==> src/rtl/ps2_pkg.sv <==
`default_nettype none
// +-------------------------------------------------------------------+
// | ps2_pkg : scan-code constants, frame builder and sender states    |
// | Rev 1.0                                                           |
// +-------------------------------------------------------------------+
package ps2_pkg;

   localparam logic [7:0] PS2_EXT        = 8'hE0;
   localparam logic [7:0] PS2_BRK        = 8'hF0;
   localparam int         PS2_FRAME_BITS = 11;

   typedef enum logic [2:0] {
      IDLE    = 3'd0,
      LOAD    = 3'd1,
      HIGH    = 3'd2,
      LOW     = 3'd3,
      GAP     = 3'd4,
      INHIBIT = 3'd5
   } ps2_state_t;

   // {stop, odd parity, data, start}; sent LSB first
   function automatic logic [10:0] ps2_frame(input logic [7:0] b);
      return {1'b1, ~^b, b, 1'b0};
   endfunction

endpackage
`default_nettype wire

==> src/rtl/ps2_bit_timer.sv <==
`default_nettype none
// +-------------------------------------------------------------------+
// | ps2_bit_timer : HALF-cycle phase counter, reload on load          |
// | Rev 1.0                                                           |
// +-------------------------------------------------------------------+
module ps2_bit_timer #(
   parameter int HALF = 5
) (
   input  logic clk,
   input  logic reset,
   input  logic load,
   output logic done,
   output logic first
);

   localparam int W = $clog2(HALF) + 1;

   generate
      if (HALF < 2) begin : g_half_check
         $error("ps2_bit_timer: HALF must be at least 2");
      end
   endgenerate

   logic [W-1:0] cnt;

   always_ff @(posedge clk) begin
      if (reset) begin
         cnt <= '0;
      end else if (load) begin
         cnt <= W'(HALF - 1);
      end else if (cnt != '0) begin
         cnt <= cnt - 1'b1;
      end
   end

   assign done  = (cnt == '0);
   assign first = (cnt == W'(HALF - 1));

endmodule
`default_nettype wire

==> src/rtl/ps2_key_sender.sv <==
`default_nettype none
// +-------------------------------------------------------------------+
// | ps2_key_sender : keyboard-side PS/2 transmitter for scan codes    |
// | Rev 1.0                                                           |
// +-------------------------------------------------------------------+
module ps2_key_sender
   import ps2_pkg::*;
#(
   parameter int CLK_HZ   = 25000000,
   parameter int PS2_HZ   = 12500,
   parameter int GAP_BITS = 2
) (
   input  logic       clk,
   input  logic       reset,
   input  logic       key_valid,
   output logic       key_ready,
   input  logic [7:0] key_code,
   input  logic       key_ext,
   input  logic       key_break,
   input  logic       ps2clk_i,
   output logic       ps2clk_o,
   output logic       ps2data_o,
   output logic [7:0] abort_cnt
);

   localparam int HALF       = CLK_HZ / (2 * PS2_HZ);
   localparam int GAP_PHASES = GAP_BITS * 2;
   localparam int PH_W       = $clog2(GAP_PHASES + 2);

   ps2_state_t      state;
   logic [7:0]      q [3];
   logic [1:0]      q_len;
   logic [1:0]      q_ptr;
   logic [10:0]     sh;
   logic [3:0]      bit_idx;
   logic            low_seen;
   logic [PH_W-1:0] phase_cnt;

   logic       accept;
   logic       tmr_done;
   logic       tmr_first;
   logic       tmr_load;
   logic       to_inhibit;
   logic [7:0] head;

   assign accept     = key_valid & key_ready;
   assign to_inhibit = (state == HIGH) && !tmr_first && !ps2clk_i && low_seen;
   assign head       = (q_ptr == 2'd0) ? q[0] : (q_ptr == 2'd1) ? q[1] : q[2];

   // Every phase entry reloads the timer; INHIBIT also restarts it on any low sample
   always_comb begin
      tmr_load = 1'b0;
      case (state)
         LOAD:          tmr_load = 1'b1;
         HIGH:          tmr_load = tmr_done || to_inhibit;
         LOW, GAP:      tmr_load = tmr_done;
         INHIBIT:       tmr_load = tmr_done || !ps2clk_i;
         default:       tmr_load = 1'b0;
      endcase
   end

   ps2_bit_timer #(
      .HALF (HALF)
   ) u_timer (
      .clk   (clk),
      .reset (reset),
      .load  (tmr_load),
      .done  (tmr_done),
      .first (tmr_first)
   );

   always_ff @(posedge clk) begin
      if (reset) begin
         state     <= IDLE;
         key_ready <= 1'b1;
         ps2clk_o  <= 1'b1;
         ps2data_o <= 1'b1;
         abort_cnt <= 8'd0;
         q[0]      <= 8'd0;
         q[1]      <= 8'd0;
         q[2]      <= 8'd0;
         q_len     <= 2'd0;
         q_ptr     <= 2'd0;
         sh        <= 11'd0;
         bit_idx   <= 4'd0;
         low_seen  <= 1'b0;
         phase_cnt <= '0;
      end else begin
         unique case (state)
            IDLE: begin
               if (accept) begin
                  key_ready <= 1'b0;
                  q_ptr     <= 2'd0;
                  unique case ({key_ext, key_break})
                     2'b00: begin q[0] <= key_code; q_len <= 2'd1; end
                     2'b10: begin q[0] <= PS2_EXT; q[1] <= key_code; q_len <= 2'd2; end
                     2'b01: begin q[0] <= PS2_BRK; q[1] <= key_code; q_len <= 2'd2; end
                     default: begin
                        q[0] <= PS2_EXT; q[1] <= PS2_BRK; q[2] <= key_code; q_len <= 2'd3;
                     end
                  endcase
                  if (ps2clk_i) state <= LOAD;
               end else if (!key_ready && ps2clk_i) begin
                  state <= LOAD;
               end
            end
            LOAD: begin
               sh        <= ps2_frame(head);
               bit_idx   <= 4'd0;
               low_seen  <= 1'b0;
               ps2clk_o  <= 1'b1;
               ps2data_o <= 1'b0;
               state     <= HIGH;
            end
            HIGH: begin
               if (to_inhibit) begin
                  ps2clk_o  <= 1'b1;
                  ps2data_o <= 1'b1;
                  phase_cnt <= '0;
                  if (abort_cnt != 8'hFF) abort_cnt <= abort_cnt + 8'd1;
                  state     <= INHIBIT;
               end else begin
                  if (!tmr_first) low_seen <= !ps2clk_i;
                  if (tmr_done) begin
                     ps2clk_o <= 1'b0;
                     state    <= LOW;
                  end
               end
            end
            LOW: begin
               if (tmr_done) begin
                  if (bit_idx == 4'(PS2_FRAME_BITS - 1)) begin
                     ps2clk_o  <= 1'b1;
                     ps2data_o <= 1'b1;
                     q_ptr     <= q_ptr + 2'd1;
                     phase_cnt <= '0;
                     if (GAP_BITS != 0) begin
                        state <= GAP;
                     end else if ((q_ptr + 2'd1) != q_len) begin
                        state <= LOAD;
                     end else begin
                        state     <= IDLE;
                        key_ready <= 1'b1;
                        q_ptr     <= 2'd0;
                        q_len     <= 2'd0;
                     end
                  end else begin
                     sh        <= {1'b0, sh[10:1]};
                     ps2data_o <= sh[1];
                     bit_idx   <= bit_idx + 4'd1;
                     ps2clk_o  <= 1'b1;
                     low_seen  <= 1'b0;
                     state     <= HIGH;
                  end
               end
            end
            GAP: begin
               if (tmr_done) begin
                  if (phase_cnt == PH_W'(GAP_PHASES - 1)) begin
                     if (q_ptr != q_len) begin
                        state <= LOAD;
                     end else begin
                        state     <= IDLE;
                        key_ready <= 1'b1;
                        q_ptr     <= 2'd0;
                        q_len     <= 2'd0;
                     end
                  end else begin
                     phase_cnt <= phase_cnt + 1'b1;
                  end
               end
            end
            INHIBIT: begin
               // Two clean timer phases of released clock before resending the same byte
               if (!ps2clk_i) begin
                  phase_cnt <= '0;
               end else if (tmr_done) begin
                  if (phase_cnt == PH_W'(1)) state <= LOAD;
                  else                      phase_cnt <= PH_W'(1);
               end
            end
            default: state <= IDLE;
         endcase
      end
   end

endmodule
`default_nettype wire

==> config.mk <==
export PLATFORM = asap7
export DESIGN_NAME = ps2_key_sender
export DESIGN_NICKNAME = d
export VERILOG_FILES = /design/src/rtl/ps2_pkg.sv /design/src/rtl/ps2_bit_timer.sv /design/src/rtl/ps2_key_sender.sv
export SDC_FILE = /design/constraint.sdc
export NUM_CORES = 1
export LEC_CHECK = 0
export ABC_CLOCK_PERIOD_IN_PS = 320
export BUFFER_PORTS_ARGS = -buffer_cell BUFx2_ASAP7_75t_R
export CAP_MARGIN = 20
export CORE_MARGIN = 1.5
export CORE_UTILIZATION = 42
export CORNER = TC
export CTS_CLUSTER_DIAMETER = 5
export DETAILED_ROUTE_END_ITERATION = 16
export PLACE_DENSITY = 0.71
export SYNTH_ARGS = -nofsm -noshare
export SYNTH_HDL_FRONTEND = slang
export SYNTH_SLANG_ARGS = --single-unit
==> constraint.sdc <==
# times in ps, capacitances in fF
create_clock -name clk -period 320 [get_ports clk]
set_input_delay 48 -clock clk [delete_from_list [all_inputs] [get_ports clk]]
set_output_delay 48 -clock clk [all_outputs]
set_load 3 [all_outputs]
==> flow_summary.json, run 1 <==
{
  "status": "finished clean",
  "rows": 44,
  "clk_latency_ps": 65,
  "via_per_inst": 7.39,
  "fmax_ghz": 3.23,
  "synth.most_common_cell": "DFFHQNx1",
  "numCtsBuffers": 9,
  "cp-start-kind": "flip-flop",
  "dr_wl_m3_um": 522,
  "cts_tree": "done",
  "post_dp_cell_area_um2": 66.4,
  "drcViolationCount": 0,
  "end_kind": "flip-flop",
  "yosys_warnings": 1,
  "fin_setup_tns_ps": 0,
  "numClockSinks": 71,
  "holdWs_ps": 6.05,
  "area_delta_synth_final_pct": 10.3,
  "cts_buffer_depth": 2,
  "num_vias": 4447,
  "grt_max_degree": 39,
  "post-route-min-period_ps": 310,
  "core_um2": 144,
  "tightest_slew_ps": 131,
  "first_iter_violations": 144,
  "yosys.area.top_type": "DFFHQNx1",
  "diodes": 0,
  "grt_use_m2_pct": 14.4,
  "hold_violations": 0,
  "slew_violations": 0,
  "dr_wl_m4_um": 96,
  "final_layout_size_suffix_gt1_share_pct": 37.7,
  "grt_pass1_vias": 4072,
  "synth_flop_cell": "DFFHQNx1",
  "wire_per_inst_um": 1.88,
  "wirelength_um": 1130,
  "synth_seq_cells": 71,
  "path_clk_slew_ps": 26,
  "final_core_util_pct": 47.7,
  "design_area_um2": 68.9,
  "arrival_ps": 360,
  "hpwl_um": 857,
  "critPathKind": "reg2reg",
  "cts_htree_levels": 3,
  "gr-total-overflow": 0,
  "maxCapViolCount": 0,
  "gr-usage-m4_pct": 1.93,
  "synthTopCellsByCount": "DFFHQNx1, INVx1, OA21x2",
  "port_buffers": 24,
  "wl_m2_um": 484,
  "synthArstFlopShare_pct": 0,
  "die_h_um": 15.2,
  "grt_usage_pct": 6.04,
  "postRouteAntennaNets": 0,
  "rsz0062_at_grt": "no",
  "cellPowerDensity_nw_per_um2": 17100,
  "required_ps": 370,
  "finalCritPeriodShare_pct": 96.8,
  "ir_drop_v": 0.00323,
  "synth-seq-area-share_pct": 33.1,
  "p_leak_uw": 0.0624,
  "die_w_um": 15.2,
  "syn-num-nets": 493,
  "critPathMaxFanout": 8,
  "fin_nets": 523,
  "cts-root-buf": "BUFx4",
  "slew_headroom_pct": 59.2,
  "synth.area.top_cells": "DFFHQNx1, OA21x2, AO211x2, AOI211x1, AOI21x1",
  "grt_pass1_wl_um": 1850,
  "grt-busiest-layer": "M2",
  "synthDistinctLibCells": 35,
  "initial_core_util_pct": 43.3,
  "globalplace.congestion": 0.525,
  "avgSynthCellArea_um2": 0.130,
  "globalRoutem3Util_pct": 11.3,
  "die-area_um2": 231,
  "setup_violations": 0,
  "synthCells": 479,
  "finalClockSkew_ps": 4.31,
  "firstDrtPassIters": 4,
  "synth_top_area_share_pct": 33.1,
  "syn_area_um2": 62.5,
  "io_pins": 25,
  "hp-class": "in2reg"
}
-- per-layer routing --
metal	up-vias	share of wire [%]
M6	0	0
M3	218	46
M7	-	0
M4	21	8.5
M2	2424	43
M5	0	2.2
M1	1784	-
-- cells by family (layout without fill, tap and decap cells) --
logic type      count (synthesis)  after routing  synth area share [%]
compound gates                177            177                  35.6
simple gates                  149            149                  22.1
buf+inv                        73            108                  6.81
flops                          71             71                  33.1
xor+xnor                        9              9                  2.31
-- metrics by stage --
step | std cells | setup WS (ps) | power (uW)
after global routing | 602 | 3.53 | 1220
final | 602 | 10.3 | 1180
after global placement | 585 | 12.9 | 936
after detailed placement | 585 | 8.71 | 942
after floorplan | 479 | 17.5 | 880
after CTS | 601 | 6.77 | 1180
-- layout make-up --
type                       instances  area [um2]
inverter                          49        2.23
fill                             740        75.4
timing repair buffer              43        3.47
tap                               88        2.57
clock buffer                      13        2.11
clock inverter                     3       0.306
sequential                        71        20.7
multi-input combinational        335        37.5
-- timing repair --
item | in CTS | in global routing
hold buffers | 0 | 0
gates resized for setup | 0 | 2
setup buffers | 0 | 1
endpoints found under the setup margin | 0 | 4
-- report_power, final --
group          internal (uW)  switching, uW  leakage, uW
sequential               353           48.5       0.0157
combinational            263            271       0.0434
clock                    137            106      0.00333
total                    753            426       0.0624
-- cell usage in the layout (no fill, tap or decap), drive strengths merged --
master,instances
DFFHQN,71
BUF,56
INV,52
OA21,40
AO21,28
NOR2,26
AOI21,25
AND2,23
NAND2,21
OA211,21
OR2,20
AOI211,18
AND3,18
OR3,14
AO211,14
AO32,12
AND4,12
OAI21,8
AO221,8
XNOR2,7
OR4,7
NAND3,3
OR5,3
OAI22,2
NOR3,2
XOR2,2
AOI22,1
-- worst paths after layout --
kind | startpoint | end | slack [ps] | depth (start not counted)
max | u_timer.cnt[4] | u_timer.cnt[5] | 10 | 7
min | key_code[2] | q[0][18] | 6 | 2
max reg2reg | u_timer.cnt[4] | u_timer.cnt[5] | 10 | 7
min reg2reg | phase_cnt[2] | phase_cnt[2] | 60 | 1
-- sequential cells by signal (all words and copies together), names as in the netlist --
signal and cells:
sh 10, ps2clk_o 1, key_ready 1, u_timer.cnt 11, state 3, phase_cnt 3
ps2data_o 1, q 24, q_ptr 2, abort_cnt 8, low_seen 1, q_len 2
bit_idx 4
-- critical path, cell delays in order, from the launching register on --
cell and delay (ps):
DFFHQNx1 68, AND3x2 34, NAND3x1 39, BUFx3 34, AND4x2 44, AND3x1 32
XOR2x2 30, AOI21x1 12
(Power assumes the default switching activity.)
==> run 2, diff against run 1 <==
--- a/config.mk
+++ b/config.mk
@@ -9,11 +9,12 @@
 export BUFFER_PORTS_ARGS = -buffer_cell BUFx2_ASAP7_75t_R
 export CAP_MARGIN = 20
 export CORE_MARGIN = 1.5
-export CORE_UTILIZATION = 42
+export CORE_UTILIZATION = 63
 export CORNER = TC
+export CTS_BUF_LIST = BUFx4_ASAP7_75t_R BUFx8_ASAP7_75t_R
 export CTS_CLUSTER_DIAMETER = 5
 export DETAILED_ROUTE_END_ITERATION = 16
-export PLACE_DENSITY = 0.71
+export PLACE_DENSITY = 0.95
 export SYNTH_ARGS = -nofsm -noshare
 export SYNTH_HDL_FRONTEND = slang
 export SYNTH_SLANG_ARGS = --single-unit
==> run 2 against run 1 <==
Net effect:
- global-route usage grew 2.2 points
- first-iteration DRC count shrank 19%
- worst hold slack lost 1.2 ps
- clock-buffer cell count shrank 4
- clock skew grew 0.52 ps
- die area shrank 27%
- clock power shrank 25%
- register-to-register slack lost 6 ps
- final cell count shrank 2.0%
- via count grew 1.8%
- critical endpoint is now phase_cnt[1]
- largest power group unchanged
- total power shrank 2.9%
- utilization grew 23 points
==> flow_summary.json, run 2 (synthesized netlist as in run 1, its figures left out) <==
{
  "status": "finished clean",
  "p_leak_uw": 0.0619,
  "grt_usage_pct": 8.29,
  "hold_violations": 0,
  "final_cell_mix": "DFFHQNx1, INVx1, OA21x2",
  "port_buffers": 24,
  "seqPwrFrac_pct": 34.9,
  "die_h_um": 13.0,
  "dr_wl_m4_um": 121,
  "cp-start-kind": "flip-flop",
  "hp-class": "in2reg",
  "grt_pass1_vias": 4109,
  "num_vias": 4526,
  "numClockSinks": 71,
  "r2r_slack_ps": 4,
  "dp.cells": 569,
  "cts_tree": "done",
  "via_per_inst": 7.67,
  "critPathKind": "reg2reg",
  "die-area_um2": 168,
  "fmax_ghz": 3.16,
  "area_delta_synth_final_pct": 9.94,
  "swShare_pct": 39.2,
  "globalplace.congestion": 0.562,
  "cellPowerDensity_nw_per_um2": 16700,
  "whs_endpoint": "q[0][18]",
  "critPathMaxFanout": 9,
  "postRouteAntennaNets": 0,
  "design_area_um2": 68.7,
  "largest_reg_flops": 24,
  "dr_wl_m3_um": 564,
  "fin_setup_tns_ps": 0,
  "rows": 36,
  "maxCapViolCount": 0,
  "ff2ff_path_depth": 7,
  "required_ps": 371,
  "r2r_end": "phase_cnt[1]",
  "die_w_um": 13.0,
  "p_sw_uw": 449,
  "tightest_slew_ps": 142,
  "arrival_ps": 367,
  "reg2reg_from": "state[0]",
  "slew_headroom_pct": 55.6,
  "intPower_uw": 696,
  "cts-root-buf": "BUFx4",
  "setup_violations": 0,
  "cts_htree_levels": 3,
  "finalCritPeriodShare_pct": 98.8,
  "hold_path_depth": 2,
  "p_comb_share_pct": 49.2,
  "first_iter_violations": 117,
  "grt_max_degree": 39,
  "regMostFlops": "q",
  "clk_latency_ps": 65,
  "cts_buffer_depth": 2,
  "post_layout_nonfiller_instances": 590,
  "wirelength_um": 1140,
  "reg.largest.list": "q x24, u_timer.cnt x11, sh x10",
  "wire_per_inst_um": 1.93,
  "hp-start": "key_code[2]",
  "wl_m2_um": 434,
  "diodes": 0,
  "final_common_cell": "DFFHQNx1",
  "io_pins": 25,
  "ir_drop_v": 0.00552,
  "hpwl_um": 860,
  "finalClockSkew_ps": 4.83,
  "post_dp_cell_area_um2": 66.0,
  "final_layout_size_suffix_gt1_share_pct": 39.0,
  "drcViolationCount": 0,
  "fillers": 429,
  "firstDrtPassIters": 4,
  "core_um2": 96.6,
  "slew_violations": 0,
  "initial_core_util_pct": 64.7,
  "post-route-min-period_ps": 316,
  "grt_pass1_wl_um": 1860,
  "numCtsBuffers": 9,
  "path_clk_slew_ps": 28,
  "fin_nets": 527,
  "gr-total-overflow": 0,
  "end_kind": "flip-flop",
  "clkPwrFrac_pct": 15.9
}
[run 2: changes by cell type in the layout (fill, tap and decap cells not counted), moves of 2 or more]
cell    change
INVx2       +3
BUFx3       +2
INVx3       -3
BUFx24      -2
BUFx6f      +2
[run 2: what timing repair did]
item	4_1_cts	5_1_grt
resized for setup	0	4
setup buffers	1	4
hold buffers	0	0
setup endpoints to repair	3	18
cloned	0	0
[run 2: routing by layer]
| layer | global-route usage, % | part of all wire, % | up-vias |
|---|---|---|---|
| M7 | 0 | 0 | - |
| M6 | 0 | 0.088 | 0 |
| M5 | 1.79 | 1.7 | 2 |
| M4 | 1.95 | 11 | 22 |
| M3 | 16.9 | 49 | 306 |
| M2 | 19.5 | 38 | 2404 |
| M1 | - | - | 1792 |
[run 2: through the flow]
stage	hold slack, ps	total power (uW)	util, %	setup WS (ps)
after floorplan	54.7	880	-	17.5
after global placement	60.2	934	68.4	8.68
after detailed placement	62.0	949	68.4	0.453
after CTS	4.53	1120	70.7	4.59
after global routing	2.75	1180	71.1	-0.124
final	4.86	1140	71.1	3.85
[run 2: worst max-delay path by stage]
stage | startpoint | to | depth (start not counted)
finish | state[0] | phase_cnt[1] | 7
CTS | u_timer.cnt[3] | phase_cnt[1] | 6
detailed placement | u_timer.cnt[7] | phase_cnt[1] | 6
global route | u_timer.cnt[4] | phase_cnt[1] | 6
global placement | u_timer.cnt[7] | phase_cnt[1] | 6
floorplan | u_timer.cnt[8] | phase_cnt[1] | 7
[run 2: layout make-up]
type / instances / area [um2] / area share [%]
Multi-Input combinational cell: 335 / 37.6 / 54.7
Sequential cell: 71 / 20.7 / 30.2
Timing Repair Buffer: 47 / 3.94 / 5.73
Inverter: 49 / 2.22 / 3.23
Tap cell: 72 / 2.10 / 3.06
Clock inverter: 7 / 1.21 / 1.76
Clock buffer: 9 / 0.919 / 1.34
[run 2: worst max-delay path, cell delays in order, from the launching register on]
cell and delay [ps]:
DFFHQNx1 71, BUFx6f 32, AND2x2 36, AND2x2 28
OA21x2 29, OR3x1 37, OR5x1 52, AOI21x1 14
[run 2: power groups by stage]
| stage | logic, uW | clock network [uW] | registers (uW) |
|---|---|---|---|
| after floorplan | 470 | 0 | 411 |
| after global placement | 522 | 0 | 412 |
| after detailed placement | 535 | 0 | 414 |
| after CTS | 542 | 181 | 400 |
| after global routing | 583 | 189 | 403 |
| final | 563 | 182 | 400 |
==> run 3, diff against run 2 <==
--- a/config.mk
+++ b/config.mk
@@ -5,16 +5,16 @@
 export SDC_FILE = /design/constraint.sdc
 export NUM_CORES = 1
 export LEC_CHECK = 0
-export ABC_CLOCK_PERIOD_IN_PS = 320
+export ABC_CLOCK_PERIOD_IN_PS = 282
 export BUFFER_PORTS_ARGS = -buffer_cell BUFx2_ASAP7_75t_R
 export CAP_MARGIN = 20
 export CORE_MARGIN = 1.5
-export CORE_UTILIZATION = 63
+export CORE_UTILIZATION = 57
 export CORNER = TC
 export CTS_BUF_LIST = BUFx4_ASAP7_75t_R BUFx8_ASAP7_75t_R
 export CTS_CLUSTER_DIAMETER = 5
 export DETAILED_ROUTE_END_ITERATION = 16
-export PLACE_DENSITY = 0.95
+export PLACE_DENSITY = 0.91
 export SYNTH_ARGS = -nofsm -noshare
 export SYNTH_HDL_FRONTEND = slang
 export SYNTH_SLANG_ARGS = --single-unit
==> constraint.sdc (replaced) <==
# times in ps, capacitances in fF
create_clock -name clk -period 282 [get_ports clk]
set_input_delay 42.3 -clock clk [delete_from_list [all_inputs] [get_ports clk]]
set_output_delay 42.3 -clock clk [all_outputs]
set_load 3 [all_outputs]
==> run 3 against run 2 <==
Net effect:
- highest routed layer is now M5
- final cell count up 8.5%
- worst hold slack worse by 2.0 ps
- the flow now finishes with violations (negative setup slack)
- worst setup slack worse by 10 ps
- utilization down 2.6 points
==> flow_summary.json, run 3 (synthesized netlist as in run 1, its figures left out) <==
{
  "fin_nets": 573,
  "tightest_slew_ps": 95.3,
  "critPathMaxFanout": 10,
  "power_uw": 1400,
  "ir_drop_v": 0.00772,
  "required_ps": 343,
  "place_ws_ps": -20.1,
  "grt_max_degree": 39,
  "die_w_um": 13.5,
  "p_leak_uw": 0.0708,
  "largest_reg_flops": 24,
  "wire_per_inst_um": 1.91,
  "setup_violations": 4,
  "crit_chain": "BUFx6f, AND2x2, AO211x2, OA211x2, OA211x2, AO211x2, AO32x1",
  "drcViolationCount": 0,
  "cts-root-buf": "BUFx4",
  "swShare_pct": 37.1,
  "regMostFlops": "q",
  "holdWs_ps": 2.83,
  "final_core_util_pct": 68.6,
  "cellPowerDensity_nw_per_um2": 19100,
  "crit_family": "compound AO/OA/AOI/OAI gates",
  "intPower_uw": 882,
  "reg2reg_from": "q_ptr[0]",
  "core_um2": 107,
  "hold_violations": 0,
  "die_h_um": 13.5,
  "slowest_stage": "DFFHQNx1",
  "arrival_ps": 349,
  "port_buffers": 24,
  "cp-start-kind": "flip-flop",
  "rows": 38,
  "hpwl_um": 917,
  "postRouteAntennaNets": 0,
  "maxCapViolCount": 0,
  "slew_violations": 0,
  "firstDrtPassIters": 4,
  "cp-startpoint": "q_ptr[0]",
  "reg.largest.list": "q x24, u_timer.cnt x11, sh x10",
  "critPathKind": "reg2reg",
  "numCtsBuffers": 9,
  "cp_num_buf_inv": 1,
  "cts_htree_levels": 3,
  "num_vias": 4823,
  "hp-class": "in2reg",
  "finalClockSkew_ps": 4.61,
  "slew_headroom_pct": 70.2,
  "rsz0062_at_grt": "yes",
  "hp-start": "key_code[7]",
  "area_delta_synth_final_pct": 17.3,
  "first_iter_violations": 77,
  "globalplace.congestion": 0.570,
  "status": "complete, but fails checks",
  "post-route-min-period_ps": 288,
  "grt_pass1_vias": 4485,
  "numClockSinks": 71,
  "final_common_cell": "DFFHQNx1",
  "end_kind": "flip-flop",
  "seqPwrFrac_pct": 32.1,
  "post_layout_nonfiller_instances": 640,
  "p_comb_share_pct": 52.8,
  "io_pins": 25,
  "dp.cells": 607,
  "finalCritPeriodShare_pct": 102,
  "diodes": 0,
  "fmax_ghz": 3.47,
  "grt_usage_pct": 8.33,
  "critPathMaxStageDelay_ps": 70,
  "wirelength_um": 1230,
  "final_layout_size_suffix_gt1_share_pct": 44.7,
  "clkPwrFrac_pct": 15.1,
  "violations": "negative setup slack",
  "path_clk_slew_ps": 26,
  "via_per_inst": 7.54,
  "initial_core_util_pct": 58.4,
  "cts_tree": "done",
  "final.setup.worst_slack_ps": -6.32,
  "cts_buffer_depth": 2,
  "p_sw_uw": 520,
  "gr-total-overflow": 0,
  "clk_latency_ps": 65,
  "grt_pass1_wl_um": 2040,
  "final_cell_mix": "DFFHQNx1, BUFx3, INVx1",
  "die-area_um2": 181
}
-- run 3: cell count changes in the layout (fill, tap and decap cells not counted), moves of 2 or more --
cell    before  now
BUFx3       20   49
BUFx2       24   31
BUFx8        0    2
BUFx6f       3   12
-- run 3: path summary, 6_finish.rpt --
kind              slack [ps]      endpoint  depth (start not counted)
hold reg to reg           61  phase_cnt[2]                          1
setup reg to reg          -6         sh[9]                          7
setup / recovery          -6         sh[9]                          7
hold / removal             3      q[0][23]                          2
-- run 3: routing by layer --
layer  routed length, um  track usage [%]  share of wire, %  vias up
M1                     -                -                 -     1885
M2                   447             18.9                36     2614
M3                   612             16.8                50      302
M4                   146             2.65                12       22
M5                    18             2.00               1.5        0
M6                     0                0                 0        0
M7                     0                0                 0        -
-- run 3: power by group through the flow --
stage,sequential (uW),clock [uW],combinational [uW]
5_1_grt,453,223,768
4_1_cts,450,211,712
6_report,450,212,739
3_5_place_dp,467,0,679
3_3_place_gp,465,0,666
2_1_floorplan,467,0,533
-- run 3: stage by stage --
stage	cell area (um2)	setup TNS (ps)
after CTS	72.2	-12.1
after global routing	73.3	-57.1
final	73.3	-10.9
after detailed placement	69.5	-458
after floorplan	62.5	-168
after global placement	69.5	-298
-- run 3: final cells by class --
class	count	area, um2
Multi-Input combinational cell	336	38.1
Fill cell	467	33.6
Sequential cell	71	20.7
Timing Repair Buffer	92	8.30
Inverter	49	2.25
Tap cell	76	2.22
Clock buffer	11	1.27
Clock inverter	5	0.496
-- run 3: timing repair --
action,CTS,global route
setup buffers,5,4
gates resized for setup,9,5
hold buffers,0,7
cloned,1,0
hold endpoints to repair,0,15
pin swaps,9,9
setup endpoints to repair,46,32
